**config.mk**
```make
export PLATFORM = ihp-sg13g2
export DESIGN_NAME = adc_source_switch_flat
export DESIGN_NICKNAME = d
export VERILOG_FILES = /design/src/rtl/adc_source_switch_pkg.sv /design/src/rtl/adc_source_switch_if.sv /design/src/rtl/adc_pattern_gen.sv /design/src/rtl/adc_source_switch.sv /design/src/flat_wrapper.sv
export SDC_FILE = /design/constraint.sdc
export NUM_CORES = 1
export LEC_CHECK = 0
export BUFFER_PORTS_ARGS = -buffer_cell sg13g2_buf_2
export CORE_UTILIZATION = 55
export CTS_BUF_LIST = sg13g2_buf_16
export DETAILED_ROUTE_END_ITERATION = 8
export HOLD_SLACK_MARGIN = 0.12
export PLACE_DENSITY = 0.92
export SLEW_MARGIN = 5
export SYNTH_ARGS = -nofsm -noshare
export SYNTH_HDL_FRONTEND = slang
export SYNTH_SLANG_ARGS = --single-unit
```
**constraint.sdc**
```tcl
create_clock -name clk -period 2.07 [get_ports clk]
set_input_delay 0.1035 -clock clk [delete_from_list [all_inputs] [get_ports clk]]
set_output_delay 0.1035 -clock clk [all_outputs]
set_load 0.01 [all_outputs]
```
**src/rtl/adc_source_switch_pkg.sv**
```systemverilog
// Shared types and defaults for the ADC source switch: sample width, mode encodings, frame geometry.
package adc_source_switch_pkg;

  localparam int unsigned ADC_WIDTH    = 14;
  localparam int unsigned CH_NUM_DEF   = 2;
  localparam int unsigned LINE_LEN_DEF = 384;
  localparam int unsigned LINE_NUM_DEF = 288;

  typedef enum logic [1:0] {
    MODE_BOL   = 2'd0,
    MODE_EXT   = 2'd1,
    MODE_RAMP  = 2'd2,
    MODE_CONST = 2'd3
  } mode_e;

  typedef struct packed {
    logic  valid;
    logic  fs;
    logic  frame_err;
    logic  mode_pend;
    mode_e mode_act;
  } status_t;

endpackage

```
**src/rtl/adc_source_switch_if.sv**
```systemverilog
// Pixel source bus: capture-side inputs and the selected, registered stream towards the frame buffer.
interface adc_source_switch_if #(
  parameter int unsigned CH_NUM = 2,
  parameter int unsigned DATA_W = 14
);
  logic [CH_NUM*DATA_W-1:0] bol_data;
  logic                     bol_valid;
  logic                     frame_start;
  logic [CH_NUM*DATA_W-1:0] test_data;
  logic [DATA_W-1:0]        const_val;
  logic [1:0]               mode_req;
  logic [CH_NUM*DATA_W-1:0] adc_out;
  logic                     adc_valid;
  logic                     adc_fs;
  logic [1:0]               mode_act;
  logic                     mode_pend;
  logic                     frame_err;

  modport master (
    output bol_data, bol_valid, frame_start, test_data, const_val, mode_req,
    input  adc_out, adc_valid, adc_fs, mode_act, mode_pend, frame_err
  );

  modport slave (
    input  bol_data, bol_valid, frame_start, test_data, const_val, mode_req,
    output adc_out, adc_valid, adc_fs, mode_act, mode_pend, frame_err
  );
endinterface

```
**src/rtl/adc_pattern_gen.sv**
```systemverilog
// Column/row position tracker plus ramp and constant pattern generation for every channel.
module adc_pattern_gen #(
  parameter int unsigned CH_NUM   = 2,
  parameter int unsigned DATA_W   = 14,
  parameter int unsigned LINE_LEN = 384,
  parameter int unsigned LINE_NUM = 288
) (
  input  logic                     clk,
  input  logic                     rst_n,
  input  logic                     i_beat,
  input  logic                     i_sof,
  input  logic [DATA_W-1:0]        i_const_val,
  output logic [CH_NUM*DATA_W-1:0] o_ramp_c,
  output logic [CH_NUM*DATA_W-1:0] o_const_c
);

  localparam int unsigned COL_W = $clog2(LINE_LEN);
  localparam int unsigned ROW_W = $clog2(LINE_NUM);

  logic [COL_W-1:0] r_col, w_col, w_col_nxt;
  logic [ROW_W-1:0] r_row, w_row, w_row_nxt;

  // Counters hold the position of the next beat; an SOF beat is forced to (0,0).
  always_comb begin
    w_col     = i_sof ? '0 : r_col;
    w_row     = i_sof ? '0 : r_row;
    w_col_nxt = w_col + COL_W'(1);
    w_row_nxt = w_row;
    if (w_col == COL_W'(LINE_LEN - 1)) begin
      w_col_nxt = '0;
      if (w_row != ROW_W'(LINE_NUM - 1)) begin
        w_row_nxt = w_row + ROW_W'(1);
      end
    end
  end

  always_ff @(posedge clk or negedge rst_n) begin
    if (!rst_n) begin
      r_col <= '0;
      r_row <= '0;
    end else if (i_beat) begin
      r_col <= w_col_nxt;
      r_row <= w_row_nxt;
    end
  end

  always_comb begin
    o_ramp_c = '0;
    for (int unsigned c = 0; c < CH_NUM; c++) begin
      o_ramp_c[c*DATA_W +: DATA_W] = DATA_W'(w_col) + DATA_W'(w_row) + DATA_W'(c);
    end
  end

  assign o_const_c = {CH_NUM{i_const_val}};

endmodule

```
**src/rtl/adc_source_switch.sv**
```systemverilog
// Per-frame pixel source selector: mode register, channel mux, output register and frame-length check.
module adc_source_switch
  import adc_source_switch_pkg::*;
#(
  parameter int unsigned CH_NUM   = CH_NUM_DEF,
  parameter int unsigned DATA_W   = ADC_WIDTH,
  parameter int unsigned LINE_LEN = LINE_LEN_DEF,
  parameter int unsigned LINE_NUM = LINE_NUM_DEF
) (
  input logic                clk,
  input logic                rst_n,
  adc_source_switch_if.slave io_bus
);

  localparam int unsigned BUS_W       = CH_NUM * DATA_W;
  localparam int unsigned FRAME_BEATS = LINE_LEN * LINE_NUM;
  localparam int unsigned CNT_W       = $clog2(FRAME_BEATS + 1);

  logic             w_beat;
  logic             w_sof;
  mode_e            w_mode;
  logic             w_len_bad;
  logic [BUS_W-1:0] w_ramp;
  logic [BUS_W-1:0] w_const;
  logic [BUS_W-1:0] w_sel;
  logic [BUS_W-1:0] r_adc_out;
  status_t          r_status;
  logic [CNT_W-1:0] r_beat_cnt;
  logic             r_first_frame;

  assign w_beat = io_bus.bol_valid;
  assign w_sof  = io_bus.bol_valid & io_bus.frame_start;

  adc_pattern_gen #(
    .CH_NUM  (CH_NUM),
    .DATA_W  (DATA_W),
    .LINE_LEN(LINE_LEN),
    .LINE_NUM(LINE_NUM)
  ) u_pattern_gen (
    .clk        (clk),
    .rst_n      (rst_n),
    .i_beat     (w_beat),
    .i_sof      (w_sof),
    .i_const_val(io_bus.const_val),
    .o_ramp_c   (w_ramp),
    .o_const_c  (w_const)
  );

  // The SOF beat already runs in the newly requested mode.
  always_comb begin
    w_mode    = w_sof ? mode_e'(io_bus.mode_req) : r_status.mode_act;
    w_len_bad = ~r_first_frame && (r_beat_cnt != CNT_W'(FRAME_BEATS));
    w_sel     = io_bus.bol_data;
    case (w_mode)
      MODE_BOL:   w_sel = io_bus.bol_data;
      MODE_EXT:   w_sel = io_bus.test_data;
      MODE_RAMP:  w_sel = w_ramp;
      MODE_CONST: w_sel = w_const;
      default:    w_sel = io_bus.bol_data;
    endcase
  end

  always_ff @(posedge clk or negedge rst_n) begin
    if (!rst_n) begin
      r_adc_out     <= '0;
      r_status      <= '0;
      r_beat_cnt    <= '0;
      r_first_frame <= 1'b1;
    end else begin
      r_status.valid     <= w_beat;
      r_status.fs        <= w_sof;
      r_status.frame_err <= w_sof & w_len_bad;
      r_status.mode_pend <= (mode_e'(io_bus.mode_req) != w_mode);
      r_status.mode_act  <= w_mode;
      if (w_beat) begin
        r_adc_out <= w_sel;
      end
      // The SOF beat is the first beat of the new frame.
      if (w_sof) begin
        r_beat_cnt    <= CNT_W'(1);
        r_first_frame <= 1'b0;
      end else if (w_beat && (r_beat_cnt != '1)) begin
        r_beat_cnt <= r_beat_cnt + CNT_W'(1);
      end
    end
  end

  assign io_bus.adc_out   = r_adc_out;
  assign io_bus.adc_valid = r_status.valid;
  assign io_bus.adc_fs    = r_status.fs;
  assign io_bus.frame_err = r_status.frame_err;
  assign io_bus.mode_pend = r_status.mode_pend;
  assign io_bus.mode_act  = r_status.mode_act;

endmodule

```
**src/flat_wrapper.sv**
```systemverilog
// flat-port wrapper written by rule: the top's interface ports become plain ports
module adc_source_switch_flat import adc_source_switch_pkg::*;
#(
  parameter int unsigned CH_NUM   = CH_NUM_DEF,
  parameter int unsigned DATA_W   = ADC_WIDTH,
  parameter int unsigned LINE_LEN = LINE_LEN_DEF,
  parameter int unsigned LINE_NUM = LINE_NUM_DEF
)
  (clk, rst_n, io_bus_bol_data, io_bus_bol_valid, io_bus_frame_start, io_bus_test_data, io_bus_const_val, io_bus_mode_req, io_bus_adc_out, io_bus_adc_valid, io_bus_adc_fs, io_bus_mode_act, io_bus_mode_pend, io_bus_frame_err);
  adc_source_switch_if #(.CH_NUM(CH_NUM), .DATA_W(DATA_W)) io_bus_i ();
  input logic clk;
  input logic rst_n;
  input wire logic [$bits(io_bus_i.bol_data)-1:0] io_bus_bol_data;
  input wire logic [$bits(io_bus_i.bol_valid)-1:0] io_bus_bol_valid;
  input wire logic [$bits(io_bus_i.frame_start)-1:0] io_bus_frame_start;
  input wire logic [$bits(io_bus_i.test_data)-1:0] io_bus_test_data;
  input wire logic [$bits(io_bus_i.const_val)-1:0] io_bus_const_val;
  input wire logic [$bits(io_bus_i.mode_req)-1:0] io_bus_mode_req;
  output wire logic [$bits(io_bus_i.adc_out)-1:0] io_bus_adc_out;
  output wire logic [$bits(io_bus_i.adc_valid)-1:0] io_bus_adc_valid;
  output wire logic [$bits(io_bus_i.adc_fs)-1:0] io_bus_adc_fs;
  output wire logic [$bits(io_bus_i.mode_act)-1:0] io_bus_mode_act;
  output wire logic [$bits(io_bus_i.mode_pend)-1:0] io_bus_mode_pend;
  output wire logic [$bits(io_bus_i.frame_err)-1:0] io_bus_frame_err;
  assign io_bus_i.bol_data = io_bus_bol_data;
  assign io_bus_i.bol_valid = io_bus_bol_valid;
  assign io_bus_i.frame_start = io_bus_frame_start;
  assign io_bus_i.test_data = io_bus_test_data;
  assign io_bus_i.const_val = io_bus_const_val;
  assign io_bus_i.mode_req = io_bus_mode_req;
  assign io_bus_adc_out = io_bus_i.adc_out;
  assign io_bus_adc_valid = io_bus_i.adc_valid;
  assign io_bus_adc_fs = io_bus_i.adc_fs;
  assign io_bus_mode_act = io_bus_i.mode_act;
  assign io_bus_mode_pend = io_bus_i.mode_pend;
  assign io_bus_frame_err = io_bus_i.frame_err;
  adc_source_switch #(.CH_NUM(CH_NUM), .DATA_W(DATA_W), .LINE_LEN(LINE_LEN), .LINE_NUM(LINE_NUM)) u_core (.clk(clk), .rst_n(rst_n), .io_bus(io_bus_i));
endmodule
```
======== Word level (Yosys, flattened, before mapping) ========
Cells that the tools add are included.
word-level totals
  bits in registers ....................... 70
  input bits .............................. 76
  logic and storage cells ................. 39
cells by class
  add/sub/neg operators ................... 5
  equal/unequal tests ..................... 8
  multiplexer cells ....................... 9
  bitwise logic cells ..................... 3
  reductions and logical operators ........ 4
operators by type and width
  kind                   number
  $pmux 28 s4            1
  $mux 9                 5
  $mux 17                2
  $ne 17x17->1 const B   2
  $add 9x1->9 const B    2
  $add 17x1->17 const B  1
  $add 10x1->11 const B  1
  $add 9x9->10           1
  $eq 9x9->1 const B     1
  $ne 9x9->1 const B     1
  $eq 2x2->1 const B     2
  $and 1x1->1            2
  $eq 2x1->1 const B     1
  $logic_and 1x1->1      2
  $logic_not 2->1        1
  $mux 2                 1
  $ne 2x2->1             1
  $reduce_bool 2->1      1
  $not 1->1              1

======== Logic depth before layout (Yosys ltp) ========
Gate-level depths: netlist of run 1.
  word-level depth ........................ 5
  mapped depth ............................ 12
  depth with buffers taken out ............ 10

======== Hierarchy ========
Synthesis of run 1 repeated with hierarchy kept, for this count alone.
second synthesis, totals
  cells, all modules ...................... 602
  area total of the unflattened synthesis .. 8950.9 um^2
modules (own cells, without submodules)
  module             times used  cells each  area an instance (um^2)
  adc_source_switch  1           316         5529.1
  adc_pattern_gen    1           286         3421.8

======== Worst setup path after synthesis of run 1 ========
OpenSTA, ideal clock, no wires.
  path kind ............................... flip-flop to flip-flop
  from .................................... reg u_core.u_pattern_gen.r_col[3]
  to ...................................... reg u_core.u_pattern_gen.r_row[8]
  data arrival time ....................... 1.630 ns
  required time ........................... 1.943 ns
  path slack .............................. 0.313 ns
  stages on the path, launching flop included .. 12
  period minus slack after synthesis ...... 1.757 ns
  path through ............................ dfrbpq_1 -> buf_8 -> and4_1 -> buf_2 -> nand4_1 -> nor4_2 -> and4_1 -> buf_2 -> and2_1 -> and2_1 -> nand4_1 -> xor2_1
between the ends
  cells in the longest elaborated chain, start to end .. 3
RTL lines
  item                    RTL line               text
  from (decl)             adc_pattern_gen.sv:20  logic [COL_W-1:0] r_col, w_col, w_col_nxt;
  from (signal assigned)  adc_pattern_gen.sv:42  r_col <= w_col_nxt;
  $mux 9                  adc_pattern_gen.sv:25  w_col = i_sof ? '0 : r_col;
  $eq 9x9->1              adc_pattern_gen.sv:29  if (w_col == COL_W'(LINE_LEN - 1)) begin
  $mux 9                  adc_pattern_gen.sv:29
  to (signal assigned)    adc_pattern_gen.sv:43  r_row <= w_row_nxt;
  to (decl)               adc_pattern_gen.sv:21  logic [ROW_W-1:0] r_row, w_row, w_row_nxt;
No other way between the ends.
A chain may end at the register's enable or synchronous reset.

======== Worst setup path in the final report of run 1 ========
  from .................................... reg u_core.u_pattern_gen.r_row[0]
  to ...................................... reg u_core.r_adc_out[22], in the netlist u_core.io_bus.adc_out[22]
between the ends
  cells in the longest elaborated chain, start to end .. 4
RTL lines
  item                  RTL line                 text
  $mux 9                adc_pattern_gen.sv:26    w_row = i_sof ? '0 : r_row;
  $add 9x9->10          adc_pattern_gen.sv:50    o_ramp_c[c*DATA_W +: DATA_W] = DATA_W'(w_col) + DATA_W'(w_row) + DATA_W'(c);
  $add 10x1->11         adc_pattern_gen.sv:50
  $pmux 28 s4           adc_source_switch.sv:54  case (w_mode)
  to (signal assigned)  adc_source_switch.sv:76  r_adc_out <= w_sel;
  to (decl)             adc_source_switch.sv:26  logic [BUS_W-1:0] r_adc_out;
No other way between the ends.

==> results.toml, run 1 <==
[route]
drt-vias-per-instance = 6.779
wl_metal3_mm = 7.509
first_pass_iters = 5
routed-wl-metal4_mm = 1.544
postRouteAntennaNets = 0
vias = 4691
wl_mm = 18.64
drt_iter0_drc = 356
drc = 0
wl_per_cell_um = 26.93
metal2Wirelength_mm = 9.550

[critical_path]
crit_chain = "buf_1 -> a221oi_1 -> a221oi_1 -> o21ai_1 -> a221oi_1 -> o21ai_1 -> a221oi_1 -> nor3_1 -> nor4_2"
r2r_cells = 9
reg2reg_from = "u_core.u_pattern_gen.r_row[0]$_DFFE_PN0P_"
path_common_cell = "a221oi_1"
startpoint_type = "flip-flop"
critPathKind = "flip-flop to flip-flop"
r2r_end = "u_core.io_bus.adc_out[22]$_DFFE_PN0P_"
setup.reg_to_reg.worst_slack_ns = 0.06
worst_setup_path_end_kind = "flip-flop"
critPathRequiredTime_ns = 2.16
arrival_ns = 2.10
max_stage_delay_ns = 0.29
crit_slowest_cell = "a221oi_1"
cp_max_fo = 6

[sta]
skew_ns = 0.02545
tns_ns = 0
rsz0062_at_grt = "false"
worstMarginPinSlew_ns = 0.4130
finalHoldViolCount = 0
fin_crit_ns = 2.011
fmax_ghz = 0.4973
maxSlewViolCount = 0
drv_fanout = 1
setup_violations = 0
fin_crit_sh_pct = 97.15
maxSlewHeadroom_pct = 83.53
worst_slack_ns = 0.05897

[clock_tree]
htreeDepth = 4
cts_tree = "done"
root_buffer = "buf_16"
cts_made_buffers = 17
clk_pin_slew_worst_paths_ns = 0.02
cts_setup_buffers = 0
clock_latency_ns = 0.22
cts_buffer_depth = 2
cts.sinks = 70

[placement]
dp.final_hpwl_mm = 14.45
gp_congestion = 0.5714
dp.cells = 655
dpl_worst_slack_ns = 0.09422
io_buffers = 109
place_area_sq_um = 9223

[power]
vdd_ir_drop_max_v = 0.009253
power-per-cell-area_nw_per_um2 = 450.0
p_leak_uw = 0.3832

[die]
dieHeight_um = 158.9
die_area_sq_um = 25240
core_area_sq_um = 14920
die_x_um = 158.9
row_count = 32
initial_utilization_pct = 56.57
taps = 0
pin_count = 110

[worst_hold_path]
worstHoldStart = "io_bus_const_val[9]"
whs_path_depth = 3
holdPathEnd = "u_core.io_bus.adc_out[9]$_DFFE_PN0P_"
hold_path_class = "input port to flip-flop"

[logic_synthesis]
synthCells = 536
ys_dominant_reg_cell = "dfrbpq_1"
syn_avg_cell_area_sq_um = 15.75
synthDistinctLibCells = 37
syn-num-nets = 612
synth_seq_cells = 70
netlist_area_sq_um = 8441
ys_seq_area_share_pct = 40.63
yosys_warnings = 1

[global_routing]
antenna_found_initial = 0
grt_pass1_wl_mm = 29.36
grt_pass1_vias = 4432
grt_start_max_net_pins = 17
overflow = 0
grtUsageTotal_pct = 9.937

[final_layout]
finalNonFillerCells = 692
utilization_pct = 68.48
syn_to_final_growth_pct = 21.07
nets = 760
layout_commonest_cell = "buf_2"
num_antenna_cells = 0
design_area_sq_um = 10220
mostFrequentLayoutCells = "109 x buf_2, 70 x dfrbpq_1, 54 x nor2_1, 52 x buf_1"
layout-drive-gt1-share_pct = 19.65

[status]
status = "finished, violations left"
violations = "max-fanout violations"

[flow_run]
cap_viol_max_count = 0
[critical path: cells and delay by family (launching register included)]
kind | cells | cell delay, ns
compound gates | 6 | 1.27
simple gates | 2 | 0.26
flops | 1 | 0.21
buf+inv | 1 | 0.15
[cells in the mapped netlist, types with 3 or more instances]
cell	instances	area (sq um)
xor2_1	21	304.8
nor4_1	6	65.32
inv_1	30	163.3
and3_1	4	50.80
nand4_1	9	97.98
buf_4	6	87.09
nand3_1	17	154.2
buf_8	7	165.1
mux2_1	34	616.9
or2_1	3	27.22
nor2_1	54	391.9
and4_1	5	72.58
a221oi_1	16	232.2
buf_2	4	36.29
nor3_1	16	145.2
o21ai_1	32	290.3
buf_1	22	159.7
buf_16	3	136.1
nand2b_1	10	90.72
a21o_1	13	165.1
nand2_1	43	312.1
and2_1	16	145.2
xnor2_1	16	232.2
a21oi_1	44	399.2
a22oi_1	22	238.7
dfrbpq_1	70	3429
[registers in the layout, summed over array words and instances, names as in the netlist]
name / cells
u_core.io_bus.adc_fs: 1
u_core.io_bus.adc_out: 28
u_core.io_bus.adc_valid: 1
u_core.io_bus.frame_err: 1
u_core.io_bus.mode_act: 2
u_core.io_bus.mode_pend: 1
u_core.r_beat_cnt: 17
u_core.r_first_frame: 1
u_core.u_pattern_gen.r_col: 9
u_core.u_pattern_gen.r_row: 9
[metal layers]
| metal | share of wire [%] | vias up | global-route usage [%] |
|---|---|---|---|
| Metal2 | 51 | 2146 | 26.85 |
| Metal4 | 8.3 | 2 | 0.3031 |
| Metal1 | - | 2236 | - |
| Metal3 | 40 | 307 | 14.19 |
| Metal5 | 0.18 | - | 0 |
[power breakdown]
group | internal, uW | total [uW] | switching, uW
clock | 1200 | 1670 | 475
combinational | 368 | 787 | 419
sequential | 2040 | 2140 | 95.9
[per-stage QoR]
stage | total power (uW) | hold slack [ns]
finish | 4598 | 0.1509
global route | 4765 | 0.1290
CTS | 4595 | 0.1328
detailed placement | 2905 | 0.2442
global placement | 2866 | 0.2398
floorplan | 2666 | 0.1357
[worst max-delay path by stage]
stage	depth (start not counted)	start	slack, ns	to
finish	9	u_core.u_pattern_gen.r_row[0]$_DFFE_PN0P_	0.06	u_core.io_bus.adc_out[22]$_DFFE_PN0P_
detailed placement	9	u_core.u_pattern_gen.r_row[0]$_DFFE_PN0P_	0.09	u_core.io_bus.adc_out[22]$_DFFE_PN0P_
CTS	10	io_bus_bol_valid	0.08	u_core.io_bus.adc_out[0]$_DFFE_PN0P_
global route	9	u_core.u_pattern_gen.r_row[0]$_DFFE_PN0P_	0.0007	u_core.io_bus.adc_out[22]$_DFFE_PN0P_
global placement	8	u_core.u_pattern_gen.r_col[3]$_DFFE_PN0P_	0.24	u_core.u_pattern_gen.r_row[8]$_DFFE_PN0P_
floorplan	11	u_core.u_pattern_gen.r_col[3]$_DFFE_PN0P_	0.31	u_core.u_pattern_gen.r_row[8]$_DFFE_PN0P_
[cells by family after synthesis]
kind of cell	count (synthesis)	share of synthesized area [%]
and+or+nand+nor	191	19.84
AOI/OAI and AO/OA	128	15.88
buffers and inverters	74	9.072
DFF	70	40.63
xor gates and xnor gates	37	6.363
muxes	36	8.212
[final cells by class]
cell class                      instances  area (sq um)
Fill cell                             629          4703
Multi-Input combinational cell        392          4251
Sequential cell                        70          3429
Timing Repair Buffer                  171          1530
Clock buffer                           17         771.1
Inverter                               32         183.3
Clock inverter                         10         54.43
[repair_timing]
item	4_1_cts	5_1_grt
hold endpoints to repair	7	4
setup endpoints to repair	0	9
gates resized for setup	0	2
hold buffers	6	4
No activity file was read; power rests on OpenSTA's default activity.
==> run 2: changes to the inputs <==
REMOVE_ABC_BUFFERS = 1   (was default)
==> run 2 against run 1 <==
  * The run still ends with max-fanout violations unresolved
  * Largest power group unchanged
  * Critical endpoint is now u_core.io_bus.adc_out[23]$_DFFE_PN0P_
  * Die area unchanged
  * Wire length up 4.9%
  * Clock power about the same
==> results.toml, run 2 (same netlist as run 1, synthesis figures left out) <==
[critical_path]
reg2reg_from = "u_core.u_pattern_gen.r_col[0]$_DFFE_PN0P_"
cp_max_fo = 8
r2r_cells = 9
startpoint_type = "flip-flop"
r2r_end = "u_core.io_bus.adc_out[23]$_DFFE_PN0P_"
arrival_ns = 2.02
critPathKind = "flip-flop to flip-flop"
worst_setup_path_end_kind = "flip-flop"
critPathRequiredTime_ns = 2.16
setup.reg_to_reg.worst_slack_ns = 0.14

[sta]
fin_crit_sh_pct = 93.28
skew_ns = 0.01210
finalHoldViolCount = 0
maxSlewViolCount = 0
fmax_ghz = 0.5179
worst_slack_ns = 0.1391
rsz0062_at_grt = "false"
drv_fanout = 1
fin_crit_ns = 1.931
setup_violations = 0
maxSlewHeadroom_pct = 84.42
worstMarginPinSlew_ns = 0.3907
tns_ns = 0

[global_routing]
overflow = 0
grt_pass1_wl_mm = 30.36
antenna_found_initial = 0
grt_start_max_net_pins = 17
grt_pass1_vias = 4387
grtUsageTotal_pct = 10.37

[final_layout]
utilization_pct = 67.90
nets = 756
layout-drive-gt1-share_pct = 19.77
largest_reg_flops = 28
nFillCells = 639
design_area_sq_um = 10130
layout_commonest_cell = "buf_2"
num_antenna_cells = 0
syn_to_final_growth_pct = 20.03
mostFrequentLayoutCells = "111 x buf_2, 70 x dfrbpq_1, 54 x nor2_1, 52 x buf_1, 44 x a21oi_1"

[route]
wl_per_cell_um = 28.41
first_pass_iters = 4
wl_mm = 19.54
postRouteAntennaNets = 0
drt_iter0_drc = 423
wl_metal3_mm = 6.718
vias = 4720
drt-vias-per-instance = 6.860
drc = 0
routed-wl-metal4_mm = 1.738
metal2Wirelength_mm = 11.04

[placement]
place_area_sq_um = 9224
dp.final_hpwl_mm = 14.92
gp_congestion = 0.5068
io_buffers = 109
dpl_worst_slack_ns = 0.08227

[die]
pin_count = 110
die_area_sq_um = 25240
dieHeight_um = 158.9
core_area_sq_um = 14920
die_x_um = 158.9
taps = 0
initial_utilization_pct = 56.57
row_count = 32

[clock_tree]
cts_buffer_depth = 2
root_buffer = "buf_16"
clock_latency_ns = 0.22
htreeDepth = 4
cts_made_buffers = 17
clk_pin_slew_worst_paths_ns = 0.02
cts_tree = "done"
cts.sinks = 70

[power]
vdd_ir_drop_max_v = 0.007569
p_clk_share_pct = 36.4
p_leak_uw = 0.3870
p_switching_uw = 1005
combPwrFrac_pct = 17.0
p_sw_share_pct = 21.81
power.share.sequential_pct = 46.6
power-per-cell-area_nw_per_um2 = 454.9
intPower_uw = 3604

[worst_hold_path]
holdPathEnd = "u_core.io_bus.adc_out[26]$_DFFE_PN0P_"
worstHoldStart = "io_bus_bol_data[26]"
whs_path_depth = 3
hold_path_class = "input port to flip-flop"

[status]
violations = "max-fanout violations"
status = "finished, violations left"

[flow_run]
cap_viol_max_count = 0
[run 2: power by group through the flow]
stage,sequential (uW),clock [uW],combinational [uW]
after floorplan,2170,0,416
after global placement,2140,0,723
after detailed placement,2150,0,755
after CTS,2150,1690,777
after global routing,2160,1760,855
final,2150,1680,785
[run 2: metal layers]
layer | GRT usage, % | vias to the layer above | part of all wire [%]
Metal5 | 0 | - | 0.21
Metal4 | 0.7668 | 4 | 8.9
Metal3 | 12.41 | 301 | 34
Metal2 | 30.74 | 2183 | 57
Metal1 | - | 2232 | -
[run 2: cell type report]
cell class                      instances  area [sq um]  area share (%)
Sequential cell                        70          3429           33.85
Timing Repair Buffer                  167          1450           14.31
Clock inverter                         10         54.43          0.5372
Inverter                               32         181.4           1.791
Multi-Input combinational cell        392          4246           41.91
Clock buffer                           17         771.1           7.611
[run 2: worst max-delay path, cell delays in order, from the launching register on]
cell and delay (ns):
dfrbpq_1 0.26, nand3_1 0.15, a221oi_1 0.30, o21ai_1 0.24, a221oi_1 0.24, o21ai_1 0.15
a221oi_1 0.16, buf_2 0.13, nand3_1 0.08, a22oi_1 0.09
[run 2: timing repair]
item / CTS / global route
setup endpoints to repair: 0 / 4
resized for setup: 0 / 0
endpoints found under the hold margin: 3 / 0
setup buffers: 0 / 2
hold buffers: 4 / 0
[run 2: worst max path at each step]
stage | startpoint | endpoint | slack [ns] | cells past startpoint
global route | u_core.u_pattern_gen.r_row[2]$_DFFE_PN0P_ | u_core.io_bus.adc_out[21]$_DFFE_PN0P_ | 0.0004 | 9
floorplan | io_bus_frame_start | u_core.io_bus.adc_out[22]$_DFFE_PN0P_ | -0.39 | 10
detailed placement | u_core.u_pattern_gen.r_col[0]$_DFFE_PN0P_ | u_core.io_bus.adc_out[22]$_DFFE_PN0P_ | 0.08 | 8
CTS | u_core.u_pattern_gen.r_col[0]$_DFFE_PN0P_ | u_core.io_bus.adc_out[22]$_DFFE_PN0P_ | 0.09 | 8
finish | u_core.u_pattern_gen.r_col[0]$_DFFE_PN0P_ | u_core.io_bus.adc_out[23]$_DFFE_PN0P_ | 0.14 | 9
global placement | u_core.u_pattern_gen.r_col[0]$_DFFE_PN0P_ | u_core.io_bus.adc_out[22]$_DFFE_PN0P_ | 0.25 | 8
[run 2: per-stage QoR]
stage	total power (uW)	hold WS (ns)	instances
2_1_floorplan	2584	0.1357	494
3_3_place_gp	2868	0.2690	655
3_5_place_dp	2910	0.2716	655
4_1_cts	4615	0.1228	686
5_1_grt	4772	0.1215	688
6_report	4609	0.1317	688
==> run 3: changes to the inputs <==
BUFFER_PORTS_ARGS = default   (was -buffer_cell sg13g2_buf_2)
DONT_BUFFER_PORTS = 1   (was default)
PLACE_DENSITY = 0.83   (was 0.92)
==> run 3 against run 2 <==
  * The run still ends with max-fanout violations unresolved
  * Sequential power barely moved
  * Largest cell class unchanged
  * First-iteration DRC count grew 1.9%
  * Die area did not move
==> results.toml, run 3 (same netlist as run 1, synthesis figures left out) <==
[route]
drt_iter0_drc = 431
postRouteAntennaNets = 0
metal2Wirelength_mm = 10.38
wl_per_cell_um = 32.31
wl_mm = 19.10
wl_metal3_mm = 7.171
drt-vias-per-instance = 7.367
vias = 4354
drc = 0
first_pass_iters = 4
routed-wl-metal4_mm = 1.539

[critical_path]
critPathKind = "input port to flip-flop"
crit_start = "io_bus_frame_start"
cp_max_fo = 8
r2r_cells = 10
arrival_ns = 2.02
startpoint_type = "input port"
reg2reg_from = "u_core.u_pattern_gen.r_col[2]$_DFFE_PN0P_"
critPathRequiredTime_ns = 2.14
worst_setup_path_end_kind = "flip-flop"

[sta]
maxSlewViolCount = 0
skew_ns = 0.008027
whs_ns = 0.1435
fin_crit_sh_pct = 94.43
worstMarginPinSlew_ns = 0.3500
finalHoldViolCount = 0
worst_slack_ns = 0.1152
setup_violations = 0
fmax_ghz = 0.5116
maxSlewHeadroom_pct = 86.04
rsz0062_at_grt = "false"
fin_crit_ns = 1.955
drv_fanout = 2

[flow_run]
cap_viol_max_count = 0

[die]
taps = 0
pin_count = 110
die_x_um = 158.9
dieHeight_um = 158.9
initial_utilization_pct = 56.57
core_area_sq_um = 14920
row_count = 32
die_area_sq_um = 25240

[power]
vdd_ir_drop_max_v = 0.007029
p_sw_share_pct = 21.72
p_switching_uw = 983.1
power.share.sequential_pct = 48.1
intPower_uw = 3543
p_clk_share_pct = 37.2
p_leak_uw = 0.4145
combPwrFrac_pct = 14.7
power-per-cell-area_nw_per_um2 = 478.1

[global_routing]
grt_start_max_net_pins = 71
grtUsageTotal_pct = 9.751
use_metal2_pct = 27.60
grt_pass1_wl_mm = 28.22
grt_busiest_layer = "Metal2"
grt_pass1_vias = 4062
metal4_usage_pct = 0.7311
overflow = 0
antenna_found_initial = 0
use_metal3_pct = 12.65

[clock_tree]
cts_buffer_depth = 2
htreeDepth = 4
root_buffer = "buf_16"
cts.sinks = 70
cts_made_buffers = 17
clk_pin_slew_worst_paths_ns = 0.02
clock_latency_ns = 0.21
cts_tree = "done"

[final_layout]
finalNonFillerCells = 591
design_area_sq_um = 9468
layout_commonest_cell = "dfrbpq_1"
nets = 659
largest_reg_flops = 28
syn_to_final_growth_pct = 12.17
layout-drive-gt1-share_pct = 6.599
mostFrequentLayoutCells = "70 x dfrbpq_1, 51 x nor2_1, 44 x a21oi_1, 43 x nand2_1"
num_antenna_cells = 0

[status]
status = "finished, violations left"
violations = "max-fanout violations"

[worst_hold_path]
hold_path_class = "input port to flip-flop"
worstHoldStart = "io_bus_const_val[6]"
whs_path_depth = 3

[placement]
io_buffers = 0
dpl_worst_slack_ns = 0.1157
dp.cells = 532
place_area_sq_um = 8134
dp.final_hpwl_mm = 13.36
gp_congestion = 0.5007
-- run 3: changes by cell type in the layout (fill, tap and decap cells not counted) --
cell / delta
buf_16: +1
and4_2: +1
nor2_1: -3
nor2_2: +3
dlygate4sd3_1: +18
inv_2: +1
buf_1: -13
and4_1: -1
buf_2: -105
inv_1: -1
buf_4: +2
-- run 3: stage by stage --
stage | util [%] | power, uW | TNS (ns)
6_report | 63.45 | 4527 | 0
5_1_grt | 63.45 | 4668 | 0
4_1_cts | 62.34 | 4491 | 0
3_5_place_dp | 54.51 | 2758 | 0
3_3_place_gp | 54.51 | 2727 | 0
2_1_floorplan | - | 2584 | -5.595
-- run 3: final cells by class --
| class | instances | area (sq um) |
|---|---|---|
| fill | 712 | 5454 |
| clock inverter | 10 | 54.43 |
| timing repair buffer | 70 | 771.1 |
| sequential | 70 | 3429 |
| multi-input combinational | 392 | 4258 |
| clock buffer | 17 | 771.1 |
| inverter | 32 | 183.3 |
-- run 3: repair_timing --
item	CTS	global route
setup buffers	0	2
endpoints found under the setup margin	0	21
hold endpoints to repair	106	64
gates resized for setup	0	13
hold buffers	21	2
-- run 3: worst max-delay path: stages --
cell and delay [ns]:
dlygate4sd3_1 0.40, buf_4 0.15, nand2_1 0.11, buf_2 0.15
buf_4 0.11, o21ai_1 0.07, nor2_1 0.08, and2_1 0.09
a221oi_1 0.27, xnor2_1 0.22, and3_1 0.14, nor4_2 0.13
-- run 3: path summary, 6_finish.rpt --
| check | to | slack (ns) |
|---|---|---|
| min in group asynchronous | u_core.u_pattern_gen.r_row[7]$_DFFE_PN0P_ | 0.15 |
| min reg2reg | u_core.io_bus.frame_err$_DFF_PN0_ | 0.28 |
| min | u_core.io_bus.adc_out[6]$_DFFE_PN0P_ | 0.14 |
| max reg2reg | u_core.io_bus.adc_out[22]$_DFFE_PN0P_ | 0.13 |
| max in group asynchronous | u_core.io_bus.frame_err$_DFF_PN0_ | 1.46 |
| max | u_core.io_bus.adc_out[22]$_DFFE_PN0P_ | 0.12 |
-- run 3: power groups by stage --
stage	Clock, uW	Combinational [uW]	Sequential [uW]
3_3_place_gp	0	538	2190
4_1_cts	1690	613	2180
5_1_grt	1750	720	2200
2_1_floorplan	0	416	2170
6_report	1680	663	2180
3_5_place_dp	0	563	2190
-- run 3: routing by layer --
layer,up-vias,part of all wire (%)
Metal5,-,0.016
Metal4,2,8.1
Metal3,238,38
Metal2,2075,54
Metal1,2039,-
